`src/rtl/lc3b_mem_ctrl.sv`:
```
// LC-3b memory access sequencer: MAR/MDR to req/ack bus, byte-lane formatting, R pulse.
// Optional MEM_TIMEOUT_EN: abort a request that sees no mem_ack within TIMEOUT cycles.
module lc3b_mem_ctrl #(
  parameter int ADDR_W  = 16,
  parameter int DATA_W  = 16,
  parameter int TIMEOUT = 255
) (
  input  logic              clk,
  input  logic              rst_n,
  input  logic              mio_en,
  input  logic              r_w,
  input  logic              data_size,
  input  logic [ADDR_W-1:0] mar,
  input  logic [DATA_W-1:0] wdata,
  output logic [ADDR_W-1:0] mem_addr,
  output logic [DATA_W-1:0] mem_wdata,
  output logic              mem_we,
  output logic [1:0]        mem_be,
  output logic              mem_req,
  input  logic              mem_ack,
  input  logic [DATA_W-1:0] mem_rdata,
  output logic [DATA_W-1:0] rdata,
  output logic              r,
  output logic              err_unaligned,
  output logic              err_timeout
);

  typedef enum logic [1:0] {IDLE, REQ, DONE} state_t;

  state_t            state_q;
  logic              size_q;
  logic              lsb_q;
  logic [ADDR_W-1:0] mem_addr_q;
  logic [DATA_W-1:0] mem_wdata_q;
  logic              mem_we_q;
  logic [1:0]        mem_be_q;
  logic              mem_req_q;
  logic [DATA_W-1:0] rdata_q;
  logic              r_q;
  logic              err_unaligned_q;
  logic [DATA_W-1:0] rdata_d;

`ifdef MEM_TIMEOUT_EN
  localparam int CNT_W = (TIMEOUT > 255) ? $clog2(TIMEOUT + 1) : 8;
  logic [CNT_W-1:0] tmo_cnt_q;
  logic             err_timeout_q;
  assign err_timeout = err_timeout_q;
`else
  logic unused_timeout_cfg;
  assign unused_timeout_cfg = (TIMEOUT != 0);
  assign err_timeout = 1'b0;
`endif

  // Read data formatting: byte reads are sign-extended from the addressed lane.
  always_comb begin
    rdata_d = mem_rdata;
    if (!size_q) begin
      if (lsb_q) rdata_d = {{(DATA_W-8){mem_rdata[15]}}, mem_rdata[15:8]};
      else       rdata_d = {{(DATA_W-8){mem_rdata[7]}},  mem_rdata[7:0]};
    end
  end

  always_ff @(posedge clk or negedge rst_n) begin
    if (!rst_n) begin
      state_q         <= IDLE;
      size_q          <= 1'b0;
      lsb_q           <= 1'b0;
      mem_addr_q      <= '0;
      mem_wdata_q     <= '0;
      mem_we_q        <= 1'b0;
      mem_be_q        <= 2'b00;
      mem_req_q       <= 1'b0;
      rdata_q         <= '0;
      r_q             <= 1'b0;
      err_unaligned_q <= 1'b0;
`ifdef MEM_TIMEOUT_EN
      tmo_cnt_q       <= '0;
      err_timeout_q   <= 1'b0;
`endif
    end else begin
      case (state_q)
        IDLE: begin
          if (mio_en) begin
            size_q <= data_size;
            lsb_q  <= mar[0];
            if (data_size && mar[0]) begin
              state_q         <= DONE;
              r_q             <= 1'b1;
              err_unaligned_q <= 1'b1;
            end else begin
              state_q    <= REQ;
              mem_req_q  <= 1'b1;
              mem_we_q   <= r_w;
              mem_addr_q <= {mar[ADDR_W-1:1], 1'b0};
              if (data_size) begin
                mem_be_q    <= 2'b11;
                mem_wdata_q <= wdata;
              end else begin
                mem_be_q    <= mar[0] ? 2'b10 : 2'b01;
                mem_wdata_q <= {wdata[7:0], wdata[7:0]};
              end
`ifdef MEM_TIMEOUT_EN
              tmo_cnt_q <= '0;
`endif
            end
          end
        end
        REQ: begin
          if (mem_ack) begin
            state_q   <= DONE;
            mem_req_q <= 1'b0;
            mem_we_q  <= 1'b0;
            mem_be_q  <= 2'b00;
            r_q       <= 1'b1;
            if (!mem_we_q) rdata_q <= rdata_d;
          end
`ifdef MEM_TIMEOUT_EN
          // The count reaches TIMEOUT on this cycle's increment; ack above takes priority.
          else if (tmo_cnt_q == CNT_W'(TIMEOUT - 1)) begin
            state_q       <= DONE;
            mem_req_q     <= 1'b0;
            mem_we_q      <= 1'b0;
            mem_be_q      <= 2'b00;
            r_q           <= 1'b1;
            err_timeout_q <= 1'b1;
            rdata_q       <= '0;
          end else begin
            tmo_cnt_q <= tmo_cnt_q + 1'b1;
          end
`endif
        end
        DONE: begin
          state_q         <= IDLE;
          r_q             <= 1'b0;
          err_unaligned_q <= 1'b0;
`ifdef MEM_TIMEOUT_EN
          err_timeout_q   <= 1'b0;
`endif
        end
        default: state_q <= IDLE;
      endcase
    end
  end

  assign mem_addr      = mem_addr_q;
  assign mem_wdata     = mem_wdata_q;
  assign mem_we        = mem_we_q;
  assign mem_be        = mem_be_q;
  assign mem_req       = mem_req_q;
  assign rdata         = rdata_q;
  assign r             = r_q;
  assign err_unaligned = err_unaligned_q;

endmodule

```
`config.mk`:
```
export PLATFORM = asap7
export DESIGN_NAME = lc3b_mem_ctrl
export DESIGN_NICKNAME = d
export VERILOG_FILES = /design/src/rtl/lc3b_mem_ctrl.sv
export SDC_FILE = /design/constraint.sdc
export NUM_CORES = 1
export LEC_CHECK = 0
export ABC_AREA = 1
export BUFFER_PORTS_ARGS = -buffer_cell BUFx2_ASAP7_75t_R
export CAP_MARGIN = 10
export CORE_ASPECT_RATIO = 1.75
export CORE_MARGIN = 1.2
export CORE_UTILIZATION = 46
export CORNER = TC
export DETAILED_ROUTE_END_ITERATION = 10
export HOLD_SLACK_MARGIN = 8.0
export PLACE_DENSITY_LB_ADDON = 0.25
export SLEW_MARGIN = 20
export SYNTH_ARGS = -nofsm -noshare
export SYNTH_HDL_FRONTEND = slang
export SYNTH_SLANG_ARGS = --single-unit
export TNS_END_PERCENT = 30
```
`constraint.sdc`:
```
# times in ps, capacitances in fF
create_clock -name clk -period 310 [get_ports clk]
set_input_delay 93 -clock clk [delete_from_list [all_inputs] [get_ports clk]]
set_output_delay 93 -clock clk [all_outputs]
set_load 1 [all_outputs]
```
After elaboration in Yosys (flattened, before gate mapping)
Cells that the tools add are included.
Cells by class
  equality and inequality tests: 6
  muxes and demuxes: 25
  bitwise logic cells: 2
  reductions and logical operators: 12
Operators with widths (count)
  16-bit 2-to-1 mux: 3
  2-bit 2-to-1 mux: 8
  3-bit AND reduction: 3
  1-bit 2-to-1 mux: 8
  2-bit != test, second input constant: 4
  2-bit one-hot mux with 2 select lines: 2
  4-bit AND reduction: 2
  1-bit one-hot mux with 2 select lines: 3
  2-bit AND reduction: 2
  2-bit nonzero test: 2
  1-bit one-hot mux with 3 select lines: 1
  3-bit nonzero test: 1
  2-bit by 1-bit == test with 1-bit output, second input constant: 1
  2-bit == test, second input constant: 1
  2-bit zero test: 1
  1-bit inverter: 2
  1-bit logical AND: 1
Word-level totals
  register bits after elaboration: 57
  input bits: 54
  output and inout bits: 55
  logic and storage cells: 56

Logic depth before layout (Yosys ltp)
Gate-level depths: netlist of the first run.
  depth in word-level cells: 5
  depth in mapped cells: 7
  depth with buffers taken out: 6

Worst setup path before layout of the first run
Ideal clock, no wire load.
  path type: in2reg
  start: input mio_en
  end: register mem_wdata_q[10] (netlist: mem_wdata[10])
  library setup time: 26.5 ps
  arrival time: 230.9 ps
  data required time: 283.5 ps
  path slack: 52.5 ps
  stages: 6
  path buffers: 1
  cell sequence: INVx1 > NOR2x2 > NAND2x2 > BUFx3 > NAND2x1 > OAI21x1
On the way
  word-level cells in the longest chain between the ends: 1
RTL lines
  start, declared: RTL line 10  | input logic mio_en,
  3-bit AND reduction (no source line)
  end signal, assigned: RTL line 97  | mem_wdata_q <= wdata;
  end signal, assigned: RTL line 100  | mem_wdata_q <= {wdata[7:0], wdata[7:0]};
  end, declared: RTL line 34  | logic [DATA_W-1:0] mem_wdata_q;
Every way passes these cells.
A chain may end at the register's enable or synchronous reset.

Final worst setup path of the first run
  start: register state_q[1]
  end: register mem_wdata_q[5] (netlist: mem_wdata[5])
On the way
  word-level cells in the longest chain between the ends: 2
RTL lines
  start, declared: RTL line 30  | state_t state_q;
  start signal, assigned: RTL line 65  | state_q <= IDLE;
  start signal, assigned: RTL line 87  | state_q <= DONE;
  start signal, assigned: RTL line 91  | state_q <= REQ;
  2-bit zero test: RTL line 81  | case (state_q)
  3-bit AND reduction (no source line)
Every way passes these cells.

==> flow_summary_export.csv, run 1 <==
group,metric,value,unit
clock_tree,root_buffer,"BUFx4",
logic_synthesis,syn-cell-area,44.31,um2
worst_setup_path,endpoint_kind,"register",
die,ios,109,
clock_tree,cts_hold_buf,0,
worst_setup_path,crit_fanout,13,
clock_tree,cts_buffers,9,
placed_design,place_hpwl,753.9,um
routing,routed_wl,911,um
die,dieWidth,9.819,um
clock_tree,cts_setup_buffers,0,
timing,finalSetupTns,0,ps
worst_setup_path,crit_chain,"NAND2x2, NOR2x2, NAND2x2, BUFx3, NOR2x1, AOI21x1",
timing,maxSlewViolCount,0,
timing,min_period,273.2,ps
logic_synthesis,ys_async_sr_fraction,100.0,%
logic_synthesis,avgSynthCellArea,0.1407,um2
global_route,grt_pass1_vias,3209,
routing,vias,3177,
clock_tree,ctsResizeCount,0,
run,maxCapViolations,0,
worst_setup_path,crit_buf_inv,1,
timing,finalHoldViolations,0,
logic_synthesis,ys_warn_count,1,
routing,first_pass_iters,4,
routing,first_iter_violations,38,
clock_tree,clkLatencyLatePin,60,ps
worst_setup_path,slowest_delay,91,ps
timing,skew,3.322,ps
die,dieArea,151.0,um2
logic_synthesis,synth_flop_cell,"DFFASRHQNx1",
routing,wl_per_cell,1.565,um
clock_tree,cts_sinks,57,
worst_setup_path,crit_type,"register to register",
power_and_ir_drop,power_leakage,0.03774,uW
timing,setup_viol,0,
timing,rsz0062_at_grt,"false",
die,fp-row-count,47,
timing,fin_crit_sh,88.11,%
global_route,grt_start_max_net_pins,36,
layout,drive_gt1_share,31.97,%
power_and_ir_drop,powerDensity,20280,nW/um2
power_and_ir_drop,ir_drop,5.139,mV
routing,ant_nets,0,
layout,finish.utilization,63.33,%
clock_tree,htreeDepth,3,
timing,tightest_slew,110.1,ps
logic_synthesis,ys_types,22,
worst_setup_path,slowest_stage,"DFFASRHQNx1",
worst_setup_path,path_common_cell,"NAND2x2",
placed_design,routabilityCongestion,0.5820,
global_route,grt_overflow,0,
worst_setup_path,cp-start-kind,"register",
layout,area_growth_syn_to_layout,33.20,%
timing,max_freq,3661,MHz
worst_setup_path,critPathTopFamily,"simple AND/OR/NAND/NOR gates",
clock_tree,clk_pin_slew_worst_paths,20,ps
global_route,grt_pass1_wl,1.506,mm
logic_synthesis,ys_seq_area_share,48.77,%
logic_synthesis,ys_ff_latch,57,
placed_design,portBuffers,106,
layout,nets,537,
die,die-height,15.38,um
worst_setup_path,critPathRequiredTime,352,ps
die,coreArea,93.20,um2
worst_hold_path,hp-class,"primary input to asynchronous set/reset pin",
timing,relSlewSlack,65.60,%
layout,n_antenna_cell,0,
clock_tree,max-clock-path-buffers,2,
clock_tree,tritoncts,"done",
global_route,grtUsageTotal,7.851,%
logic_synthesis,netlist_instances,315,
routing,viasPerCell,5.459,
run_status,run_status,"complete, no violations",
routing,drc,0,
worst_setup_path,crit_arrival,315,ps
die,start_util,47.54,%
[layer usage]
metal  wire [um]  GRT usage [%]  vias to the layer above
M1             -              -                     1247
M2           296          14.40                     1683
M3           464          16.00                      183
M4            88          3.873                       64
M5            62          4.284                        0
M6             0              0                        0
M7             0              0                        -
[worst paths after layout]
check,from,endpoint,slack [ps],depth (start not counted)
setup / recovery,state_q[1]$_DFFE_PN0P_,mem_wdata[5]$_DFFE_PN0P_,37,6
hold / removal,rst_n,rdata[11]$_DFFE_PN0P_,42,1
setup reg to reg,state_q[1]$_DFFE_PN0P_,mem_wdata[5]$_DFFE_PN0P_,37,6
hold reg to reg,rdata[3]$_DFFE_PN0P_,rdata[3]$_DFFE_PN0P_,56,1
max in group asynchronous,rst_n,state_q[0]$_DFFE_PN0P_,180,2
min in group clk,mar[7],mem_addr[7]$_DFFE_PN0P_,50,3
[state kept, by name, summed over array words and instances (netlist names)]
register / flops
lsb_q: 1
mem_req: 1
mem_addr: 15
state_q: 2
size_q: 1
mem_be: 2
mem_wdata: 16
mem_we: 1
rdata: 16
err_unaligned: 1
r: 1
[layout by cell type, fill, tap and decap left out]
cell	synthesis	final
AND2x2	9	9
AOI21x1	49	49
INVx1	63	63
AO21x1	5	5
TIELOx1	1	2
OAI21x1	30	30
TIEHIx1	1	57
BUFx10	0	3
AND3x1	7	7
OA21x2	9	9
DFFASRHQNx1	57	57
OR3x1	1	1
NOR2x2	2	2
BUFx4	0	9
BUFx6f	2	5
BUFx3	7	6
NAND3x1	3	3
NOR3x1	1	1
NAND2x2	2	2
NAND2x1	20	20
NOR2x1	37	37
BUFx2	7	108
INVx2	1	1
BUFx8	0	2
[where the power goes]
group / internal, uW / leakage [uW] / switching, uW
Sequential: 378 / 0.0103 / 73.0
Clock: 120 / 0.00261 / 76.3
Combinational: 236 / 0.0248 / 314
[cell usage after synthesis, types with 2 or more instances]
library cell | instances | area share [%]
INVx1 | 63 | 6.2
OA21x2 | 9 | 2.1
DFFASRHQNx1 | 57 | 49
NAND2x1 | 20 | 3.9
AND2x2 | 9 | 1.8
AOI21x1 | 49 | 13
NAND3x1 | 3 | 1.1
AO21x1 | 5 | 0.99
NOR2x1 | 37 | 7.3
NAND2x2 | 2 | 0.66
BUFx3 | 7 | 1.4
AND3x1 | 7 | 1.4
BUFx2 | 7 | 1.2
OAI21x1 | 30 | 7.9
NOR2x2 | 2 | 0.66
BUFx6f | 2 | 0.66
[worst reg2reg max path, stage by stage, from the launching register on]
cell and delay, ps:
DFFASRHQNx1 91, NAND2x2 37, NOR2x2 25, NAND2x2 24, BUFx3 42, NOR2x1 22
AOI21x1 14
[logic make-up (layout without fill, tap and decap cells)]
family	after synthesis	count (layout)	share of synthesized area (%)
other cells	2	59	0.1974
compound gates	93	93	23.86
buf+inv	81	197	9.806
flops	57	57	48.77
simple gates	82	82	17.37
[cell type report]
type	instances	area, um2
repair buffers	117	8.981
tie cells	59	2.581
multi-input cells	175	18.27
clock buffers	16	2.027
flip-flops and latches	57	21.61
fillers	542	34.18
inverters	64	2.814
well taps	94	2.741
[metrics by stage]
| step | hold WS, ps | worst slack [ps] | instance area [um2] | total power [uW] | cells |
|---|---|---|---|---|---|
| 2_1_floorplan | 54.75 | 52.54 | 46.80 | 841.9 | 372 |
| 3_3_place_gp | 56.24 | 25.58 | 56.99 | 1007 | 566 |
| 3_5_place_dp | 56.66 | 20.58 | 56.99 | 1015 | 566 |
| 4_1_cts | 43.10 | 36.86 | 59.02 | 1209 | 582 |
| 5_1_grt | 40.41 | 27.87 | 59.02 | 1251 | 582 |
| 6_report | 42.34 | 36.85 | 59.02 | 1197 | 582 |
Note: power is estimated with default switching activity, not from simulation.
==> run 2: changes to the inputs <==
--- a/config.mk
+++ b/config.mk
@@ -5,7 +5,7 @@
 export SDC_FILE = /design/constraint.sdc
 export NUM_CORES = 1
 export LEC_CHECK = 0
-export ABC_AREA = 1
+export ABC_AREA = 0
 export BUFFER_PORTS_ARGS = -buffer_cell BUFx2_ASAP7_75t_R
 export CAP_MARGIN = 10
 export CORE_ASPECT_RATIO = 1.75
@@ -13,8 +13,10 @@
 export CORE_UTILIZATION = 46
 export CORNER = TC
 export DETAILED_ROUTE_END_ITERATION = 10
+export GPL_ROUTABILITY_DRIVEN = 1
 export HOLD_SLACK_MARGIN = 8.0
 export PLACE_DENSITY_LB_ADDON = 0.25
+export SKIP_LAST_GASP = 1
 export SLEW_MARGIN = 20
 export SYNTH_ARGS = -nofsm -noshare
 export SYNTH_HDL_FRONTEND = slang
==> run 2 against run 1 <==
  * Clock-buffer cell count is 2 lower
  * Register-to-register slack better by 20 ps
  * Power is 18% lower
  * Die area is 5.1% lower
  * Setup slack better by 17 ps
  * Clock skew is 0.28 ps lower
==> flow_summary_export.csv, run 2 <==
group,metric,value,unit
global_route,use_m2,15.78,%
timing,min_period,256.4,ps
routing,viasPerCell,5.825,
clock_tree,cts_sinks,57,
logic_synthesis,ys_types,26,
logic_synthesis,ys_async_sr_fraction,100.0,%
timing,relSlewSlack,57.56,%
timing,finalSetupTns,0,ps
worst_setup_path,crit_arrival,163,ps
timing,setup_viol,0,
die,die-height,14.96,um
layout,finish.utilization,63.96,%
logic_synthesis,synth_top_area_cell,"DFFASRHQNx1",
power_and_ir_drop,internal_power,658.9,uW
logic_synthesis,ys_ff_latch,57,
clock_tree,tritoncts,"done",
logic_synthesis,avgSynthCellArea,0.1415,um2
worst_hold_path,hp-class,"primary input to asynchronous set/reset pin",
worst_setup_path,cp-start-kind,"register",
clock_tree,clkLatencyLatePin,60,ps
logic_synthesis,synth_flop_cell,"DFFASRHQNx1",
clock_tree,cts_hold_buf,0,
die,coreArea,86.61,um2
clock_tree,clk_pin_slew_worst_paths,19,ps
power_and_ir_drop,power_leakage,0.03581,uW
worst_setup_path,endpoint_kind,"output port",
die,dieWidth,9.577,um
worst_setup_path,worstSetupStartpoint,"mem_wdata[8]$_DFFE_PN0P_",
power_and_ir_drop,p_clk_share,18.8,%
placed_design,dpl_worst_slack,42.77,ps
logic_synthesis,ys_warn_count,1,
layout,area_growth_syn_to_layout,33.58,%
logic_synthesis,synth.most_common_cell,"INVx1",
clock_tree,htreeDepth,3,
clock_tree,root_buffer,"BUFx4",
placed_design,place_hpwl,728.2,um
logic_synthesis,yosysTopAreaCellShare,52.11,%
global_route,grt_pass1_wl,1.480,mm
routing,wl_per_cell,1.680,um
timing,skew,3.039,ps
power_and_ir_drop,ir_drop,3.408,mV
routing,wl_m4,114,um
layout,n_antenna_cell,0,
clock_tree,cts_buffers,9,
die,dieArea,143.3,um2
routing,ant_nets,0,
routing,first_iter_violations,62,
layout,nFillCells,519,
layout,nets,513,
placed_design,routabilityCongestion,0.5687,
layout,drive_gt1_share,35.64,%
worst_setup_path,crit_fanout,2,
layout,multi_input_area,14.87,um2
logic_synthesis,yosys-top-cells-area,"DFFASRHQNx1 (52%), INVx1 (6.9%), AO21x1 (6.8%), AND3x1 (4.9%), AOI21x1 (4.8%)",
worst_setup_path,r2r-end,"rdata[6]$_DFFE_PN0P_",
timing,finalHoldViolations,0,
timing,rsz0062_at_grt,"false",
power_and_ir_drop,p_sw_share,33.14,%
power_and_ir_drop,pwr-share-seq,40.6,%
worst_setup_path,crit_end,"mem_wdata[8]",
timing,fin_crit_sh,82.71,%
run,maxCapViolations,0,
global_route,busiest_layer,"M3",
worst_setup_path,crit_type,"register to output port",
power_and_ir_drop,power_switching,326.5,uW
routing,vias,3221,
die,ios,109,
timing,tightest_slew,135.8,ps
routing,wl_m2,299,um
global_route,grt_overflow,0,
routing,drc,0,
worst_setup_path,rr_startpoint,"state_q[1]$_DFFE_PN0P_",
die,fp-row-count,45,
run_status,run_status,"complete, no violations",
layout,final_common_cell,"BUFx2",
power_and_ir_drop,combPwrFrac,40.6,%
global_route,grt_pass1_vias,3099,
power_and_ir_drop,powerDensity,17790,nW/um2
routing,routed_wl,929,um
global_route,gr-usage-m3,16.20,%
global_route,grt_start_max_net_pins,33,
timing,maxSlewViolCount,0,
logic_synthesis,syn-cell-area,41.47,um2
clock_tree,ctsResizeCount,0,
global_route,grtUsageTotal,8.185,%
logic_synthesis,synthTopCellsByCount,"INVx1 (65), DFFASRHQNx1 (57), AO21x1 (32)",
logic_synthesis,ys_seq_area_share,52.11,%
routing,first_pass_iters,4,
worst_setup_path,critPathRequiredTime,217,ps
global_route,gr-usage-m4,4.182,%
layout,seqCellArea,21.61,um2
worst_setup_path,ff2ff_path_depth,5,
logic_synthesis,netlist_instances,293,
timing,max_freq,3900,MHz
worst_setup_path,r2r_setup_slack,56,ps
die,start_util,47.88,%
routing,wl_m3,451,um
clock_tree,cts_setup_buffers,0,
placed_design,portBuffers,106,
clock_tree,max-clock-path-buffers,2,
timing,fin_ws,53.59,ps
layout,layout_common_cells,"BUFx2 (106), INVx1 (65), DFFASRHQNx1 (57), TIEHIx1 (57), AO21x1 (32)",
==> run 2: logic make-up (layout without fill, tap and decap cells) <==
| family | Yosys count | after routing | share of synthesized area, % |
|---|---|---|---|
| flip-flops | 57 | 57 | 52.11 |
| AO/OA/AOI/OAI | 86 | 86 | 22.12 |
| AND/OR/NAND/NOR | 63 | 63 | 13.75 |
| buffers and inverters | 85 | 198 | 11.81 |
| other | 2 | 59 | 0.2110 |
==> run 2: layout make-up <==
type,count,area share (%)
Tap cell,90,4.738
Sequential cell,57,39.01
Tie cell,59,4.659
Clock buffer,14,3.290
Timing Repair Buffer,116,15.95
Inverter,67,5.370
Clock inverter,1,0.1316
Multi-Input combinational cell,149,26.85
==> run 2: critical path, stage by stage (launching register included) <==
cell         delay [ps]
DFFASRHQNx1          66
INVx1                16
BUFx2                21
==> run 2: power by group through the flow <==
stage	Sequential, uW	Clock, uW	Combinational (uW)
global placement	405	0	401
detailed placement	406	0	404
CTS	401	187	406
global route	405	195	426
finish	400	185	400
floorplan	397	0	273
==> run 2: per-layer routing <==
metal	vias to the layer above	part of all wire, %
M1	1213	-
M2	1735	32
M3	210	49
M4	63	12
M5	0	6.8
M6	0	0
M7	-	0
==> run 2: how the worst min path moves through the flow <==
stage | start | to | slack, ps | depth (start not counted)
after floorplan | rdata[10]$_DFFE_PN0P_ | rdata[10]$_DFFE_PN0P_ | 55 | 1
after global placement | rdata[11]$_DFFE_PN0P_ | rdata[11]$_DFFE_PN0P_ | 57 | 1
after detailed placement | rdata[11]$_DFFE_PN0P_ | rdata[11]$_DFFE_PN0P_ | 57 | 1
after CTS | rst_n | size_q$_DFFE_PN0P_ | 51 | 1
after global routing | rst_n | size_q$_DFFE_PN0P_ | 49 | 1
final | rst_n | size_q$_DFFE_PN0P_ | 49 | 1
==> run 2: stage by stage <==
stage               instance area, um2  power, uW  instances  hold slack, ps
finish                           55.39      985.5        553           48.80
CTS                              55.39      993.2        553           51.42
global placement                 53.49      805.7        538           57.29
global route                     55.39       1026        553           48.82
detailed placement               53.49      809.9        538           57.20
floorplan                        43.96      670.5        350           55.15
